This design was run with modified .lib files in place of the original ASAP7 PDK's. Gate delays, capacitances and power were changed (see the excerpt below), so these are not the results of the original ASAP7. The PDK's .lef, .gds and wire RC files are unchanged.

===== config.mk =====
export PLATFORM = asap7
export DESIGN_NAME = alu_scalar_seq_module
export DESIGN_NICKNAME = d
export VERILOG_FILES = /design/src/rtl/alu_scalar_pkg.sv /design/src/rtl/scalar_mul_lane.sv /design/src/rtl/alu_scalar_seq_module.sv
export SDC_FILE = /design/constraint.sdc
export NUM_CORES = 2
export LEC_CHECK = 0
export ABC_AREA = 1
export ABC_CLOCK_PERIOD_IN_PS = 820
export BC_NLDM_LIB_FILES = /design/modified/asap7sc7p5t_AO_RVT_FF_nldm_211120.lib /design/modified/asap7sc7p5t_INVBUF_RVT_FF_nldm_220122.lib /design/modified/asap7sc7p5t_OA_RVT_FF_nldm_211120.lib /design/modified/asap7sc7p5t_SIMPLE_RVT_FF_nldm_211120.lib /design/modified/asap7sc7p5t_SEQ_RVT_FF_nldm_220123.lib
export BUFFER_PORTS_ARGS = -buffer_cell BUFx2_ASAP7_75t_R
export CORE_ASPECT_RATIO = 2
export CORE_UTILIZATION = 50
export CORNER = BC
export DETAILED_ROUTE_END_ITERATION = 8
export GPL_TIMING_DRIVEN = 0
export PLACE_DENSITY_LB_ADDON = 0.08
export SETUP_SLACK_MARGIN = 20.0
export SYNTH_ARGS = -nofsm -noshare
export SYNTH_HDL_FRONTEND = slang
export SYNTH_HIERARCHICAL = 1
export SYNTH_MINIMUM_KEEP_SIZE = 0
export SYNTH_SLANG_ARGS = --single-unit

===== constraint.sdc =====
# times in ps, capacitances in fF
create_clock -name clk -period 820 [get_ports clk]
set_input_delay 82 -clock clk [delete_from_list [all_inputs] [get_ports clk]]
set_output_delay 82 -clock clk [all_outputs]
set_load 1 [all_outputs]

===== src/rtl/alu_scalar_pkg.sv =====
// ============================================================================
// alu_scalar_pkg : shared state encoding, group count and saturation limits
// Revision: 1.0
// ============================================================================
`default_nettype none

package alu_scalar_pkg;

    localparam logic [1:0] ST_IDLE = 2'd0;
    localparam logic [1:0] ST_RUN  = 2'd1;
    localparam logic [1:0] ST_DONE = 2'd2;

    // Number of LANES-wide groups needed to cover n_elems elements.
    function automatic int num_groups(input int n_elems, input int lanes);
        return (n_elems + lanes - 1) / lanes;
    endfunction

    function automatic logic [63:0] sat_pos(input int w);
        return (64'd1 << (w - 1)) - 64'd1;
    endfunction

    function automatic logic [63:0] sat_neg(input int w);
        return 64'd1 << (w - 1);
    endfunction

endpackage

`default_nettype wire


===== src/rtl/scalar_mul_lane.sv =====
// ============================================================================
// scalar_mul_lane : one DATA_W x DATA_W signed multiply with overflow detect;
// clamps instead of wrapping when ALU_SCALAR_SATURATE_EN is defined.
// Revision: 1.0
// ============================================================================
`default_nettype none

module scalar_mul_lane
    import alu_scalar_pkg::*;
#(
    parameter int DATA_W = 8
) (
    input  logic [DATA_W-1:0] a,
    input  logic [DATA_W-1:0] b,
    output logic [DATA_W-1:0] result,
    output logic              overflow
);

    logic signed [2*DATA_W-1:0] a_ext;
    logic signed [2*DATA_W-1:0] b_ext;
    logic signed [2*DATA_W-1:0] product;

    assign a_ext   = {{DATA_W{a[DATA_W-1]}}, a};
    assign b_ext   = {{DATA_W{b[DATA_W-1]}}, b};
    assign product = a_ext * b_ext;

    // The upper half must be pure sign extension of the low half's MSB.
    assign overflow = (product[2*DATA_W-1:DATA_W] != {DATA_W{product[DATA_W-1]}});

`ifdef ALU_SCALAR_SATURATE_EN
    localparam logic [DATA_W-1:0] SAT_MAX = DATA_W'(sat_pos(DATA_W));
    localparam logic [DATA_W-1:0] SAT_MIN = DATA_W'(sat_neg(DATA_W));

    assign result = !overflow             ? product[DATA_W-1:0] :
                    product[2*DATA_W-1]   ? SAT_MIN : SAT_MAX;
`else
    assign result = product[DATA_W-1:0];
`endif

endmodule

`default_nettype wire


===== src/rtl/alu_scalar_seq_module.sv =====
// ============================================================================
// alu_scalar_seq_module : sequential scalar x matrix multiply, LANES elements
// per cycle under a start/done handshake. Optional macro: ALU_SCALAR_SATURATE_EN.
// Revision: 1.0
// ============================================================================
`default_nettype none

module alu_scalar_seq_module
    import alu_scalar_pkg::*;
#(
    parameter int DATA_W  = 8,
    parameter int N_ELEMS = 25,
    parameter int LANES   = 5
) (
    input  logic                      clk,
    input  logic                      rst_n,
    input  logic                      start,
    input  logic [N_ELEMS*DATA_W-1:0] A_flat,
    input  logic [DATA_W-1:0]         scalar,
    output logic                      busy,
    output logic                      done,
    output logic [N_ELEMS*DATA_W-1:0] C_flat,
    output logic [N_ELEMS-1:0]        overflow_vec,
    output logic                      overflow_flag
);

    localparam int G     = num_groups(N_ELEMS, LANES);
    localparam int IDX_W = (G > 1) ? $clog2(G) : 1;
    localparam logic [IDX_W-1:0] LAST_IDX = IDX_W'(G - 1);

    logic [1:0]                state;
    logic [IDX_W-1:0]          idx;
    logic [N_ELEMS*DATA_W-1:0] a_reg;
    logic [DATA_W-1:0]         scalar_reg;

    logic [DATA_W-1:0] lane_opts [LANES][G];
    logic [DATA_W-1:0] lane_res  [LANES];
    logic [LANES-1:0]  lane_ovf;

    // Lanes beyond N_ELEMS in the last group see zero; their outputs are never stored.
    for (genvar j = 0; j < LANES; j++) begin : g_lane
        for (genvar g = 0; g < G; g++) begin : g_grp
            if (g * LANES + j < N_ELEMS) begin : g_valid
                assign lane_opts[j][g] = a_reg[(g*LANES+j)*DATA_W +: DATA_W];
            end else begin : g_pad
                assign lane_opts[j][g] = '0;
            end
        end

        scalar_mul_lane #(
            .DATA_W (DATA_W)
        ) u_lane (
            .a        (lane_opts[j][idx]),
            .b        (scalar_reg),
            .result   (lane_res[j]),
            .overflow (lane_ovf[j])
        );
    end

    always_ff @(posedge clk or negedge rst_n) begin
        if (!rst_n) begin
            state        <= ST_IDLE;
            idx          <= '0;
            a_reg        <= '0;
            scalar_reg   <= '0;
            C_flat       <= '0;
            overflow_vec <= '0;
        end else begin
            case (state)
                ST_IDLE, ST_DONE: begin
                    if (start) begin
                        a_reg        <= A_flat;
                        scalar_reg   <= scalar;
                        C_flat       <= '0;
                        overflow_vec <= '0;
                        idx          <= '0;
                        state        <= ST_RUN;
                    end else begin
                        state        <= ST_IDLE;
                    end
                end
                ST_RUN: begin
                    for (int i = 0; i < N_ELEMS; i++) begin
                        if (idx == IDX_W'(i / LANES)) begin
                            C_flat[i*DATA_W +: DATA_W] <= lane_res[i % LANES];
                            overflow_vec[i]            <= lane_ovf[i % LANES];
                        end
                    end
                    if (idx == LAST_IDX) begin
                        idx   <= '0;
                        state <= ST_DONE;
                    end else begin
                        idx   <= idx + 1'b1;
                    end
                end
                default: begin
                    state <= ST_IDLE;
                end
            endcase
        end
    end

    assign busy          = (state == ST_RUN);
    assign done          = (state == ST_DONE);
    assign overflow_flag = |overflow_vec;

endmodule

`default_nettype wire


===== asap7_excerpts/config.mk =====
# From asap7/config.mk (excerpt)
# A value set with ?= is a default, which the design's own settings replace.
export DONT_USE_CELLS          = *x1p*_ASAP7* *xp*_ASAP7*
export DONT_USE_CELLS          += SDF* ICG*
export IO_PLACER_H             ?= M4
export IO_PLACER_V             ?= M5
export PLACE_DENSITY ?= 0.60
export MIN_ROUTING_LAYER       ?= M2
export MIN_CLK_ROUTING_LAYER   ?= M4
export MAX_ROUTING_LAYER       ?= M7

===== asap7_excerpts/tech.lef =====
# From asap7/lef/asap7_tech_1x_201209.lef (excerpt)
LAYER M2
  TYPE ROUTING ;
  DIRECTION HORIZONTAL ;
  WIDTH 0.018 ;
  PITCH 0.045 0.036 ;
END M2
LAYER M3
  TYPE ROUTING ;
  DIRECTION VERTICAL ;
  PITCH 0.036 ;
  WIDTH 0.018 ;
END M3
LAYER M4
  TYPE ROUTING ;
  DIRECTION HORIZONTAL ;
  PITCH 0.048 ;
  WIDTH 0.024 ;
END M4
LAYER M5
  TYPE ROUTING ;
  DIRECTION VERTICAL ;
  PITCH 0.048 ;
  WIDTH 0.024 ;
END M5
LAYER M6
  TYPE ROUTING ;
  DIRECTION HORIZONTAL ;
  PITCH 0.064 ;
  WIDTH 0.032 ;
END M6
LAYER M7
  TYPE ROUTING ;
  DIRECTION VERTICAL ;
  PITCH 0.064 ;
  WIDTH 0.032 ;
  TYPE ROUTING ;
  DIRECTION VERTICAL ;
END M7
# From asap7/lef/asap7sc7p5t_28_R_1x_220121a.lef (excerpt)
SITE asap7sc7p5t
  CLASS CORE ;
  SIZE 0.054 BY 0.270 ;
END asap7sc7p5t

===== asap7_excerpts/setRC.tcl =====
# From asap7/setRC.tcl (excerpt)
# Resistance in kohm and capacitance in fF, per um of wire. Final timing uses extracted values instead.
set_layer_rc -layer M2 -resistance 4.62311E-02 -capacitance 1.84542E-01
set_layer_rc -layer M3 -resistance 3.63251E-02 -capacitance 1.53955E-01
set_layer_rc -layer M4 -resistance 2.03083E-02 -capacitance 1.89434E-01
set_layer_rc -layer M5 -resistance 1.93005E-02 -capacitance 1.71593E-01
set_layer_rc -layer M6 -resistance 1.18619E-02 -capacitance 1.76146E-01
set_layer_rc -layer M7 -resistance 1.25311E-02 -capacitance 1.47030E-01
set_wire_rc -signal -resistance 3.23151E-02 -capacitance 1.73323E-01
set_wire_rc -clock -resistance 5.13971E-02 -capacitance 1.44549E-01

===== asap7_excerpts/modified/cells.lib =====
/* modified .lib: these are not the original PDK's values */
/* An excerpt, not the whole library; the values are the modified ones that the flow read. Cells:
   for some kinds of gate, the type with the most total area after synthesis. It also covers part of
   the worst setup path after synthesis. Delay tables are given for some arcs of that path, cut to
   the rows and columns near its slews and loads. Of an arc's conditions, only those that set its
   delay on the path are kept. The other tables are samples, cut to their first index points. Units
   and nominal conditions, the same in each file, are given once. Other cells, attributes and tables
   are omitted. */
/* /design/modified/asap7sc7p5t_AO_RVT_FF_nldm_211120.lib (modified) */
library (asap7sc7p5t_AO_RVT_FF_nldm_211120) {
  delay_model : table_lookup;
  capacitive_load_unit (1,ff);
  leakage_power_unit : "1pW";
  time_unit : "1ps";
  voltage_unit : "1V";
  nom_voltage : 0.77;
  lu_table_template (delay_template_7x7_x1) {
    variable_1 : input_net_transition;
    variable_2 : total_output_net_capacitance;
  }
  cell (AO21x1_ASAP7_75t_R) {
    area : 0.08748;
    leakage_power () {
      value : 91.8569;
    }
    pin (Y) {
      direction : output;
      function : "(A1 * A2) + (B)";
      max_capacitance : 46.08;
      timing () {
        related_pin : "A1";
        timing_sense : positive_unate;
        timing_type : combinational;
        cell_rise (delay_template_7x7_x1) {
          index_1 ("5, 10");
          index_2 ("0.72, 1.44, 2.88");
          values ( \
            "14.7666, 17.4907, 22.37", \
            "15.818, 18.5466, 23.4194" \
          );
        }
      }
    }
    pin (A1) {
      direction : input;
      capacitance : 0.663409;
    }
    pin (A2) {
      direction : input;
      capacitance : 0.678565;
    }
    pin (B) {
      direction : input;
      capacitance : 0.678875;
    }
  }
}
/* /design/modified/asap7sc7p5t_INVBUF_RVT_FF_nldm_220122.lib (modified) */
library (asap7sc7p5t_INVBUF_RVT_FF_nldm_211120) {
  lu_table_template (delay_template_7x7_x1) {
    variable_1 : input_net_transition;
    variable_2 : total_output_net_capacitance;
  }
  cell (BUFx2_ASAP7_75t_R) {
    area : 0.0729;
    leakage_power () {
      value : 58.2757;
    }
    pin (Y) {
      direction : output;
      function : "A";
      max_capacitance : 92.16;
    }
    pin (A) {
      direction : input;
      capacitance : 0.432782;
    }
  }
  cell (BUFx3_ASAP7_75t_R) {
    area : 0.08748;
    pin (Y) {
      direction : output;
      function : "A";
      max_capacitance : 92.16;
      timing () {
        related_pin : "A";
        timing_sense : positive_unate;
        timing_type : combinational;
        cell_fall (delay_template_7x7_x1) {
          index_1 ("10, 20");
          index_2 ("5.76, 11.52, 23.04");
          values ( \
            "16.6616, 21.0772, 29.4399", \
            "19.5003, 23.9277, 32.2837" \
          );
        }
      }
    }
    pin (A) {
      direction : input;
      capacitance : 0.520135;
    }
  }
  cell (INVx1_ASAP7_75t_R) {
    area : 0.04374;
    leakage_power () {
      value : 39.4656;
    }
    pin (Y) {
      direction : output;
      function : "!A";
      max_capacitance : 46.08;
      timing () {
        related_pin : "A";
        timing_sense : negative_unate;
        timing_type : combinational;
        cell_fall (delay_template_7x7_x1) {
          index_1 ("10, 20");
          index_2 ("0.72, 1.44, 2.88");
          values ( \
            "7.56535, 10.159, 14.5532", \
            "9.52499, 13.0051, 18.3794" \
          );
        }
      }
    }
    pin (A) {
      direction : input;
      capacitance : 0.642693;
    }
  }
}
/* /design/modified/asap7sc7p5t_OA_RVT_FF_nldm_211120.lib (modified) */
library (asap7sc7p5t_OA_RVT_FF_nldm_211120) {
  lu_table_template (delay_template_7x7_x1) {
    variable_1 : input_net_transition;
    variable_2 : total_output_net_capacitance;
  }
  cell (OAI21x1_ASAP7_75t_R) {
    area : 0.11664;
    leakage_power () {
      value : 71.4282;
    }
    pin (Y) {
      direction : output;
      function : "(!A1 * !A2) + (!B)";
      max_capacitance : 46.08;
      timing () {
        related_pin : "B";
        timing_sense : negative_unate;
        timing_type : combinational;
        when : "(!A1 * A2)";
        cell_rise (delay_template_7x7_x1) {
          index_1 ("5, 10, 20");
          index_2 ("0.72, 1.44");
          values ( \
            "4.47015, 5.48871", \
            "5.71266, 7.00672", \
            "7.43412, 9.19427" \
          );
        }
      }
    }
    pin (A1) {
      direction : input;
      capacitance : 0.892231;
    }
    pin (A2) {
      direction : input;
      capacitance : 0.776822;
    }
    pin (B) {
      direction : input;
      capacitance : 0.992801;
    }
  }
}
/* /design/modified/asap7sc7p5t_SIMPLE_RVT_FF_nldm_211120.lib (modified) */
library (asap7sc7p5t_SIMPLE_RVT_FF_nldm_250407) {
  lu_table_template (delay_template_7x7) {
    variable_1 : input_net_transition;
    variable_2 : total_output_net_capacitance;
  }
  power_lut_template (power_template_7x7) {
    variable_1 : input_transition_time;
    variable_2 : total_output_net_capacitance;
  }
  cell (AND2x2_ASAP7_75t_R) {
    area : 0.08748;
    cell_leakage_power : 98.7007;
    leakage_power () {
      value : 98.7007;
    }
    pin (Y) {
      direction : output;
      function : "(A * B)";
      max_capacitance : 92.16;
      timing () {
        related_pin : "A";
        timing_sense : positive_unate;
        timing_type : combinational;
        cell_rise (delay_template_7x7) {
          index_1 ("5, 10, 20");
          index_2 ("1.44, 2.88, 5.76");
          values ( \
            "17.152, 20.0889, 25.1551", \
            "18.2968, 21.2309, 26.2905", \
            "20.34, 23.2897, 28.3642" \
          );
        }
      }
    }
    pin (A) {
      direction : input;
      capacitance : 0.503319;
    }
    pin (B) {
      direction : input;
      capacitance : 0.51354;
    }
  }
  cell (FAx1_ASAP7_75t_R) {
    area : 0.20412;
    cell_leakage_power : 117.798;
    leakage_power () {
      value : 117.798;
    }
    pin (CON) {
      direction : output;
      function : "(!A * !B) + (!A * !CI) + (!B * !CI)";
      max_capacitance : 46.08;
      timing () {
        related_pin : "B";
        timing_sense : negative_unate;
        timing_type : combinational;
        when : "(A * !CI)";
        cell_fall (delay_template_7x7) {
          index_1 ("10, 20, 40");
          index_2 ("0.72, 1.44");
          values ( \
            "18.7196, 22.9444", \
            "22.7191, 26.9783", \
            "28.4407, 33.9503" \
          );
        }
      }
      internal_power () {
        related_pin : "CI";
        rise_power (power_template_7x7) {
          index_1 ("5, 10, 20");
          index_2 ("0.72, 1.44, 2.88");
          values ( \
            "0.473589, 0.47685, 0.479253", \
            "0.466619, 0.471734, 0.476151", \
            "0.455653, 0.463113, 0.47035" \
          );
        }
      }
    }
    pin (SN) {
      direction : output;
      function : "(A * B * !CI) + (A * !B * CI) + (!A * B * CI) + (!A * !B * !CI)";
      max_capacitance : 46.08;
    }
    pin (A) {
      direction : input;
      capacitance : 1.55289;
    }
    pin (B) {
      direction : input;
      capacitance : 1.7039;
    }
    pin (CI) {
      direction : input;
      capacitance : 1.25498;
    }
  }
  cell (NAND2x1_ASAP7_75t_R) {
    area : 0.08748;
    cell_leakage_power : 45.2741;
    leakage_power () {
      value : 45.2741;
    }
    pin (Y) {
      direction : output;
      function : "(!A) + (!B)";
      max_capacitance : 46.08;
      timing () {
        related_pin : "A";
        timing_sense : negative_unate;
        timing_type : combinational;
        cell_rise (delay_template_7x7) {
          index_1 ("5, 10, 20, 40");
          index_2 ("1.44, 2.88");
          values ( \
            "7.70819, 10.7829", \
            "9.01248, 12.1082", \
            "11.6058, 14.8236", \
            "15.4624, 19.655" \
          );
        }
      }
      internal_power () {
        related_pin : "B";
        rise_power (power_template_7x7) {
          index_1 ("5, 10");
          index_2 ("0.72, 1.44, 2.88");
          values ( \
            "0.186474, 0.203877, 0.219799", \
            "0.170076, 0.185174, 0.202735" \
          );
        }
      }
    }
    pin (A) {
      direction : input;
      capacitance : 1.10056;
    }
    pin (B) {
      direction : input;
      capacitance : 1.10216;
    }
  }
  cell (NOR2x1_ASAP7_75t_R) {
    area : 0.08748;
    cell_leakage_power : 46.7904;
    leakage_power () {
      value : 46.7904;
    }
    pin (Y) {
      direction : output;
      function : "(!A * !B)";
      max_capacitance : 46.08;
      timing () {
        related_pin : "B";
        timing_sense : negative_unate;
        timing_type : combinational;
        cell_fall (delay_template_7x7) {
          index_1 ("20, 40");
          index_2 ("0.72, 1.44");
          values ( \
            "12.7749, 16.5684", \
            "16.1185, 21.0495" \
          );
        }
      }
    }
    pin (A) {
      direction : input;
      capacitance : 0.969602;
    }
    pin (B) {
      direction : input;
      capacitance : 0.982729;
    }
  }
  cell (OR2x2_ASAP7_75t_R) {
    area : 0.08748;
    cell_leakage_power : 91.8471;
    leakage_power () {
      value : 91.8471;
    }
    pin (Y) {
      direction : output;
      function : "(A) + (B)";
      max_capacitance : 92.16;
      timing () {
        related_pin : "A";
        timing_sense : positive_unate;
        timing_type : combinational;
        cell_fall (delay_template_7x7) {
          index_1 ("20, 40");
          index_2 ("1.44, 2.88, 5.76");
          values ( \
            "17.2353, 19.3475, 22.8702", \
            "20.1936, 22.3762, 25.995" \
          );
        }
      }
    }
    pin (A) {
      direction : input;
      capacitance : 0.459295;
    }
    pin (B) {
      direction : input;
      capacitance : 0.457634;
    }
  }
  cell (TIEHIx1_ASAP7_75t_R) {
    area : 0.04374;
    cell_leakage_power : 0.890791;
    leakage_power () {
      value : 0.890791;
    }
    pin (H) {
      direction : output;
      function : "1";
    }
  }
  cell (XOR2x1_ASAP7_75t_R) {
    area : 0.17496;
    pin (Y) {
      direction : output;
      function : "(A * !B) + (!A * B)";
      max_capacitance : 46.08;
      timing () {
        related_pin : "B";
        timing_sense : positive_unate;
        timing_type : combinational;
        when : "!A";
        cell_fall (delay_template_7x7) {
          index_1 ("10, 20, 40");
          index_2 ("0.72, 1.44");
          values ( \
            "14.4499, 15.6473", \
            "17.0132, 18.1945", \
            "21.0052, 22.2302" \
          );
        }
      }
    }
    pin (A) {
      direction : input;
      capacitance : 1.70045;
    }
    pin (B) {
      direction : input;
      capacitance : 1.69692;
    }
  }
  cell (XOR2x2_ASAP7_75t_R) {
    area : 0.16038;
    cell_leakage_power : 89.9004;
    leakage_power () {
      value : 89.9004;
    }
    pin (Y) {
      direction : output;
      function : "(A * !B) + (!A * B)";
      max_capacitance : 92.16;
    }
    pin (A) {
      direction : input;
      capacitance : 0.995826;
    }
    pin (B) {
      direction : input;
      capacitance : 1.08174;
    }
  }
}
/* /design/modified/asap7sc7p5t_SEQ_RVT_FF_nldm_220123.lib (modified) */
library (asap7sc7p5t_SEQ_RVT_FF_nldm_220123) {
  lu_table_template (delay_template_7x7) {
    variable_1 : input_net_transition;
    variable_2 : total_output_net_capacitance;
  }
  power_lut_template (passive_power_template_7x1) {
    variable_1 : input_transition_time;
  }
  cell (DFFASRHQNx1_ASAP7_75t_R) {
    area : 0.37908;
    leakage_power () {
      value : 141.097;
    }
    pin (QN) {
      direction : output;
      function : "IQN";
      max_capacitance : 46.08;
      timing () {
        related_pin : "CLK";
        timing_sense : non_unate;
        timing_type : rising_edge;
        cell_fall (delay_template_7x7) {
          index_1 ("5, 10");
          index_2 ("2.88, 5.76");
          values ( \
            "58.9133, 71.0513", \
            "60.8511, 72.9854" \
          );
        }
      }
    }
    pin (CLK) {
      direction : input;
      capacitance : 0.452837;
      internal_power () {
        when : "(!D * !RESETN * !SETN * !QN)";
        rise_power (passive_power_template_7x1) {
          index_1 ("5, 10, 20");
          values ( \
            "0.26091, 0.257135, 0.253478" \
          );
        }
      }
    }
    pin (D) {
      direction : input;
      capacitance : 0.561086;
    }
    pin (RESETN) {
      direction : input;
      capacitance : 0.722618;
    }
    pin (SETN) {
      direction : input;
      capacitance : 1.04801;
    }
    ff (IQN,IQNN) {
      clear : "!SETN";
      clocked_on : "CLK";
      next_state : "!D";
      preset : "!RESETN";
    }
  }
}

(results with the modified .lib)
[Yosys cells after proc, flatten, opt, wreduce, memory -nomap -nowiden]
Index checks and enable logic that the tools add are counted.
Word-level totals
  output and inout bits: 228
  bits in registers: 438
  memory bits (writable): 0
  memory bits (read-only): 0
  memories: 0
  latch bits: 0
Cells by class
  equal/unequal tests: 17
  bitwise gates (word level): 1
  muxes and demuxes: 75
  $lt $le $gt $ge: 1
  multiply operators: 5
  shifts and indexed selects: 0
  reduce and logical (&&, ||, !) cells: 12
  $add $sub $neg: 1
  div/mod/pow operators: 0
Operators with widths (number)
  200-bit case mux with 2 select lines: 1
  8-bit two-way mux: 35
  200-bit two-way mux: 1
  8-bit binary-select mux with 3-bit select: 5
  8-bit by 8-bit multiplier with 16-bit output: 5
  25-bit case mux with 2 select lines: 1
  8-bit != test: 5
  1-bit two-way mux: 26
  25-bit two-way mux: 1
  25-bit OR reduction: 1
  3-bit AND reduction: 5
  2-bit by 1-bit != test with 1-bit output (second input constant): 5
  3-bit by 2-bit equality test with 1-bit output (second input constant): 2
  3-bit two-way mux: 2
  3-bit case mux with 2 select lines: 1
  4-bit >= comparator (second input constant): 1
  3-bit NOT with 4-bit output: 1
  2-bit case mux with 2 select lines: 1
  2-bit AND reduction: 2
  3-bit by 1-bit adder with 3-bit output (second input constant): 1
  3-bit by 1-bit equality test with 1-bit output (second input constant): 1
  3-bit equality test (second input constant): 1
  3-bit zero test: 1
  2-bit by 1-bit equality test with 1-bit output (second input constant): 1
  other kinds (6): 6

[Depth between registers and ports, before layout]
  depth after elaboration: 8
  depth in mapped cells: 34

[Cells and area by module]
The synthesis kept the hierarchy.
By module, submodules not included
  alu_scalar_seq_module: area each 307.536 um^2, cells an instance 2052, sequential area each 166.037 um^2, times used 1
  scalar_mul_lane at g_lane[0].u_lane ...: area each 40.562 um^2, cells an instance 398, sequential area each 0.000 um^2, times used 3
  scalar_mul_lane at g_lane[4].u_lane: area each 40.634 um^2, cells an instance 402, sequential area each 0.000 um^2, times used 1
  scalar_mul_lane at g_lane[3].u_lane: area each 39.643 um^2, cells an instance 398, sequential area each 0.000 um^2, times used 1

[Worst setup path after synthesis]
OpenSTA, ideal clock, no wires.
  kind: register -> register
  start: reg idx[1]
  end: reg overflow_vec[14]
  setup time: 19.4 ps
  required time: 800.6 ps
  stages on the path, launching flop included: 31
  setup slack: 155.1 ps
  arrival: 645.5 ps
  clock period less this slack: 664.9 ps
  path through: DFFASRHQNx1 -> NAND2x2 -> NOR2x1 -> BUFx3 -> BUFx2 -> NAND2x1 -> NAND2x1 -> BUFx2 -> OR2x2 -> INVx1 -> FAx1 -> INVx1 -> FAx1 -> INVx1 -> FAx1 -> INVx1 -> FAx1 -> XOR2x2 -> NAND2x1 -> OAI21x1 -> INVx1 -> NAND2x1 -> INVx1 -> XOR2x1 -> NAND2x1 -> NAND2x1 -> NAND3x1 -> NAND2x1 -> INVx1 -> NAND2x1 -> OAI21x1
On the way
  cells in the longest elaborated chain, start to end: 8
  elaborated cells on any way between the ends: 11
  those cells by class: mul: 1; eq/ne: 3; mux: 5; bitwise: 1; reduce/logical: 1
Ends and longest elaborated chain
  start, declared: line alu_scalar_seq_module.sv:32  | logic [IDX_W-1:0] idx;
  start signal, assigned: line alu_scalar_seq_module.sv:93  | idx <= idx + 1'b1;
  3-bit NOT with 4-bit output (implied by the code): line alu_scalar_seq_module.sv:53  | .a (lane_opts[j][idx]),
  8-bit binary-select mux with 3-bit select: line alu_scalar_seq_module.sv:53
  8-bit two-way mux (implied by the code) (2 in series): line alu_scalar_seq_module.sv:53
  8-bit by 8-bit multiplier with 16-bit output: line scalar_mul_lane.sv:25  | assign product = a_ext * b_ext;
  8-bit != test: line scalar_mul_lane.sv:28  | assign overflow = (product[2*DATA_W-1:DATA_W] != {DATA_W{product[DATA_W-1]}});
  net lane_ovf[4]: line alu_scalar_seq_module.sv:38  | logic [LANES-1:0] lane_ovf;
  1-bit two-way mux: line alu_scalar_seq_module.sv:84  | if (idx == IDX_W'(i / LANES)) begin
  25-bit case mux with 2 select lines: line alu_scalar_seq_module.sv:69  | case (state)
  end signal, assigned by index: line alu_scalar_seq_module.sv:86  | overflow_vec[i] <= lane_ovf[i % LANES];
  end, declared: line alu_scalar_seq_module.sv:23  | output logic [N_ELEMS-1:0] overflow_vec,
The timed path passes the listed nets, and every way through them passes these cells. The select of a mux whose other input is x is not followed.
A chain may end at the register's enable or synchronous reset.

[Worst setup path in the final report]
  start: reg idx[0]
  end: reg overflow_vec[8]
The elaborated chain is that of the path after synthesis.

[The excerpt's cells in the synthesized netlist]
Instances and area
  DFFASRHQNx1: number 438, area 166.037 um^2
  NAND2x1: number 794, area 69.459 um^2
  FAx1: number 230, area 46.948 um^2
  INVx1: number 910, area 39.803 um^2
  OAI21x1: number 319, area 37.208 um^2
  XOR2x2: number 161, area 25.821 um^2
  NOR2x1: number 256, area 22.395 um^2
  AO21x1: number 219, area 19.158 um^2
  BUFx2: number 134, area 9.769 um^2
  AND2x2: number 86, area 7.523 um^2
  OR2x2: number 78, area 6.823 um^2
  BUFx3: number 25, area 2.187 um^2
  XOR2x1: number 9, area 1.575 um^2
  TIEHIx1: number 1, area 0.044 um^2
  other types (23): number 386, area 54.748 um^2
  total: number 4046, area 509.498 um^2

[Slew, load and delay along the worst setup path after synthesis]
OpenSTA, ideal clock, no wires.
Launch
  kind: register -> register
  launch clock arrival: 0.0 ps
Arcs
  DFFASRHQNx1: pins CLK -> QN, edges rise -> fall, slew at the input 0.0 ps, fanout 4, output load 5.46 fF, cell delay 67.8 ps
  NAND2x2: pins B -> Y, edges fall -> rise, slew at the input 49.2 ps, fanout 7, output load 4.25 fF, cell delay 17.0 ps
  NOR2x1: pins B -> Y, edges rise -> fall, slew at the input 20.7 ps, fanout 3, output load 1.39 fF, cell delay 16.4 ps
  BUFx3: pins A -> Y, edges fall -> fall, slew at the input 18.1 ps, fanout 10, output load 6.90 fF, cell delay 19.8 ps
  BUFx2: pins A -> Y, edges fall -> fall, slew at the input 13.6 ps, fanout 10, output load 11.02 fF, cell delay 26.2 ps
  NAND2x1: pins B -> Y, edges fall -> rise, slew at the input 27.6 ps, fanout 1, output load 1.10 fF, cell delay 10.2 ps
  NAND2x1: pins A -> Y, edges rise -> fall, slew at the input 11.5 ps, fanout 1, output load 0.43 fF, cell delay 4.7 ps
  BUFx2: pins A -> Y, edges fall -> fall, slew at the input 5.6 ps, fanout 8, output load 7.99 fF, cell delay 20.5 ps
  OR2x2: pins A -> Y, edges fall -> fall, slew at the input 20.8 ps, fanout 1, output load 0.64 fF, cell delay 16.2 ps
  INVx1: pins A -> Y, edges fall -> rise, slew at the input 6.0 ps, fanout 1, output load 1.70 fF, cell delay 10.4 ps
  FAx1: pins B -> CON, edges rise -> fall, slew at the input 15.4 ps, fanout 1, output load 0.64 fF, cell delay 20.4 ps
  FAx1: pins CON -> SN, edges fall -> rise, slew at the input 27.5 ps, fanout 1, output load 0.64 fF, cell delay 19.1 ps
  [10 not listed]
  OAI21x1: pins A2 -> Y, edges fall -> rise, slew at the input 10.4 ps, fanout 1, output load 0.64 fF, cell delay 8.6 ps
  INVx1: pins A -> Y, edges rise -> fall, slew at the input 12.0 ps, fanout 1, output load 1.07 fF, cell delay 9.3 ps
  NAND2x1: pins A -> Y, edges fall -> rise, slew at the input 10.8 ps, fanout 2, output load 2.00 fF, cell delay 10.4 ps
  INVx1: pins A -> Y, edges rise -> fall, slew at the input 13.9 ps, fanout 2, output load 2.70 fF, cell delay 15.5 ps
  XOR2x1: pins B -> Y, edges fall -> fall, slew at the input 20.6 ps, fanout 1, output load 1.10 fF, cell delay 17.8 ps
  NAND2x1: pins B -> Y, edges fall -> rise, slew at the input 11.6 ps, fanout 1, output load 1.10 fF, cell delay 7.4 ps
  NAND2x1: pins B -> Y, edges rise -> fall, slew at the input 11.4 ps, fanout 1, output load 1.36 fF, cell delay 6.4 ps
  NAND3x1: pins B -> Y, edges fall -> rise, slew at the input 8.1 ps, fanout 2, output load 1.74 fF, cell delay 10.4 ps
  NAND2x1: pins A -> Y, edges rise -> fall, slew at the input 16.1 ps, fanout 1, output load 0.64 fF, cell delay 5.5 ps
  INVx1: pins A -> Y, edges fall -> rise, slew at the input 6.1 ps, fanout 4, output load 4.40 fF, cell delay 19.6 ps
  NAND2x1: pins A -> Y, edges rise -> fall, slew at the input 35.5 ps, fanout 1, output load 0.99 fF, cell delay 7.5 ps
  OAI21x1: pins B -> Y, edges fall -> rise, slew at the input 10.0 ps, fanout 1, output load 0.56 fF, cell delay 5.4 ps
At the end point
  arrival: 645.5 ps
  required time: 800.6 ps
  setup slack: 155.1 ps

(results with the modified .lib)
==> metrics.md <==
| Metric | Value |
|---|---|
| Die area | ~1200 um^2 |
| Worst-path clk slew | 13 ps |
| Commonest non-fill, non-tap cells in the layout | INVx1 (910), NAND2x1 (794), BUFx2 (571) |
| Fin Setup TNS | 0 ps |
| Status | completed |
| Final Hold Viols | 0 |
| Post-CTS Resized | 0 |
| Max_cap viols | 0 |
| Worst hold slack | between 10 and 15 ps |
| Final Instance Area | ~590 um^2 |
| Slowest library cell on the worst path | FAx1 |
| Worst EP arrival | about 790 ps |
| Synth area leader | DFFASRHQNx1 |
| Number of I/O pins | ~440 |
| Unrepaired setup endpoints after global routing | false |
| Worst path most repeated cell | NAND2x1 |
| Max stage delay on crit path | around 73 ps |
| Most common cell after layout, fill and taps aside | INVx1 |
| Cts bufs inserted | 26 |
| Area Overhead vs Synth | 15.1% |
| Rel. slew slack | 0.0308 |
| Post-DP Area | between 500 and 600 um^2 |
| Drt total wl | 11,000 um |
| Crit-path max FO | 10 |
| Post-synthesis cell count | between 4k and 5k |
| Number of global-route vias before repair | approximately 32k |
| GRT overflow | 0 |
| Syn avg cell area | 0.126 um^2 |
| CTS tree | built |
| Starting Density | 0.505 |
| Yosys cell types | 37 |
| Yosys warning count | 37 |
| Minimum clock period | approximately 750 ps |
| DPL Wire Length | 9470 um |
| Top cells by area, synth | DFFASRHQNx1 (33%), NAND2x1 (14%), FAx1 (9.2%) |
| ANT cells | 0 |
| Largest net degree at the start of global routing | roughly 120 |
| Seq/Total Area, Yosys | 0.326 |
| Top_reg_cell synth | DFFASRHQNx1 |
| H-tree levels | 1 |
| Synth Cell Area | 509 um^2 |
| Setup CP Type | flop to flop |
| DR DRC count | 0 |
| Max-slew violations | 0 |
| Worst Hold Class | primary input to async pin |
| Core Region | 1010 um^2 |
| Post-CTS setup buffer count | 0 |
| #FFs+latches synth | around 440 |
| First-pass GRT wire length | approximately 17,000 um |
| Tot GR Track Use | 0.116 |
| Die span in x | 24.6 um |
| Critical Path RT | between 800 and 900 ps |
| # fillers | 6,028 |
| Fmax | about 1.3 GHz |
| Synth async-reset ratio | 1.00 |
| Iteration-0 DRC Markers | 561 |
| Number of cells on the worst reg-to-reg path | 31 |
| I/O Buffers | roughly 440 |
| CTS hold repair buffers | 0 |
| Top-area cell type share of the netlist area | 0.326 |
| Clk buf depth | 3 |
| DR WL/cell | ~2.1 um |
| Reg area | 166 um^2 |
| Worst Clk Skew | between 7 and 8 ps |
| Final period util | 0.919 |
| Crit end category | flop |
| Drt pass-1 iters | 4 |
| Row cnt | 166 |
| Vias/cell | 6.18 |
| Slew at the pin with the worst max-slew slack | slightly above 300 ps |
| CP Launch Type | flop |
| Total number of vias | 32.8k |
| Antenna Nets Post-Route | 0 |
| Setup violators final | 0 |
| Share of cells above drive strength 1 | 0.240 |
| Nets | between 5k and 6k |
| Clk Latency, worst-skew pair | 61 ps |
| Multi-input logic area | 280 um^2 |
| GPL Wtd Cong | around 0.56 |
| Die height | about 47 um |
| Clk root buf | BUFx16f |
| Clk sink count | between 400 and 500 |
-- path summary, 6_finish.rpt --
kind / from / end / slack [ps]
max: idx[0] / overflow_vec[8] / 67
min: rst_n / C_flat[15] / 13
max reg2reg: idx[0] / overflow_vec[8] / 67
min reg2reg: C_flat[158] / C_flat[158] / 44
max in group asynchronous: rst_n / a_reg[196] / 557
min in group clk: A_flat[113] / a_reg[113] / 31
-- critical path, delay by kind of cell, from the launching register on --
family                   cells  cell delay (ps)
XOR/XNOR                     1               21
buffers and inverters        9              190
AND/OR/NAND/NOR             16              214
adder cells (fa/ha/maj)      4              223
AO/OA/AOI/OAI                1                6
flip-flops                   1               62
-- metal layers --
layer / vias to the layer above / wire (um) / GRT usage
M5: 0 / 206 / 0.0176
M7: - / 0 / 0
M3: 1461 / 6340 / 0.281
M2: 18500 / 3620 / 0.238
M6: 0 / 0 / 0
M1: 12700 / - / -
M4: 121 / 852 / 0.0209
-- layout make-up --
type / instances / share of cell area
tie: 438 / 0.0327
inverter: 955 / 0.0737
tap: 332 / 0.0165
multi-input combinational: 2445 / 0.478
clock buffer: 39 / 0.0217
timing repair buffer: 447 / 0.0581
sequential: 438 / 0.283
clock inverter: 8 / 0.00236
buffer: 207 / 0.0340
-- logic make-up after synthesis --
group,count (synthesis),share of synthesized area
AOI/OAI and AO/OA,645,0.140
buffers and inverters,1162,0.124
and+or+nand+nor,1369,0.255
DFF,438,0.326
xor gates and xnor gates,196,0.0622
adders and majority gates,235,0.0934
other,1,0.0000858
-- synthesized netlist by cell type, drive strengths merged (57+ instances only) --
| master | instances |
|---|---|
| AND2 | 87 |
| OAI22 | 83 |
| INV | 955 |
| BUF | 207 |
| OR2 | 78 |
| OAI21 | 319 |
| XOR2 | 170 |
| AO21 | 219 |
| NAND3 | 57 |
| NOR2 | 264 |
| FA | 230 |
| NAND2 | 878 |
| DFFASRHQN | 438 |
-- stage by stage --
stage,util,std cells,setup WS [ps]
floorplan,-,4483,155
global placement,0.565,5253,48.9
detailed placement,0.566,5257,46.1
CTS,0.580,5304,42.4
global route,0.581,5309,29.3
finish,0.581,5309,66.7
Power is not shown: default switching activity piles up to over one toggle a cycle in this logic, so the estimate is an artifact.
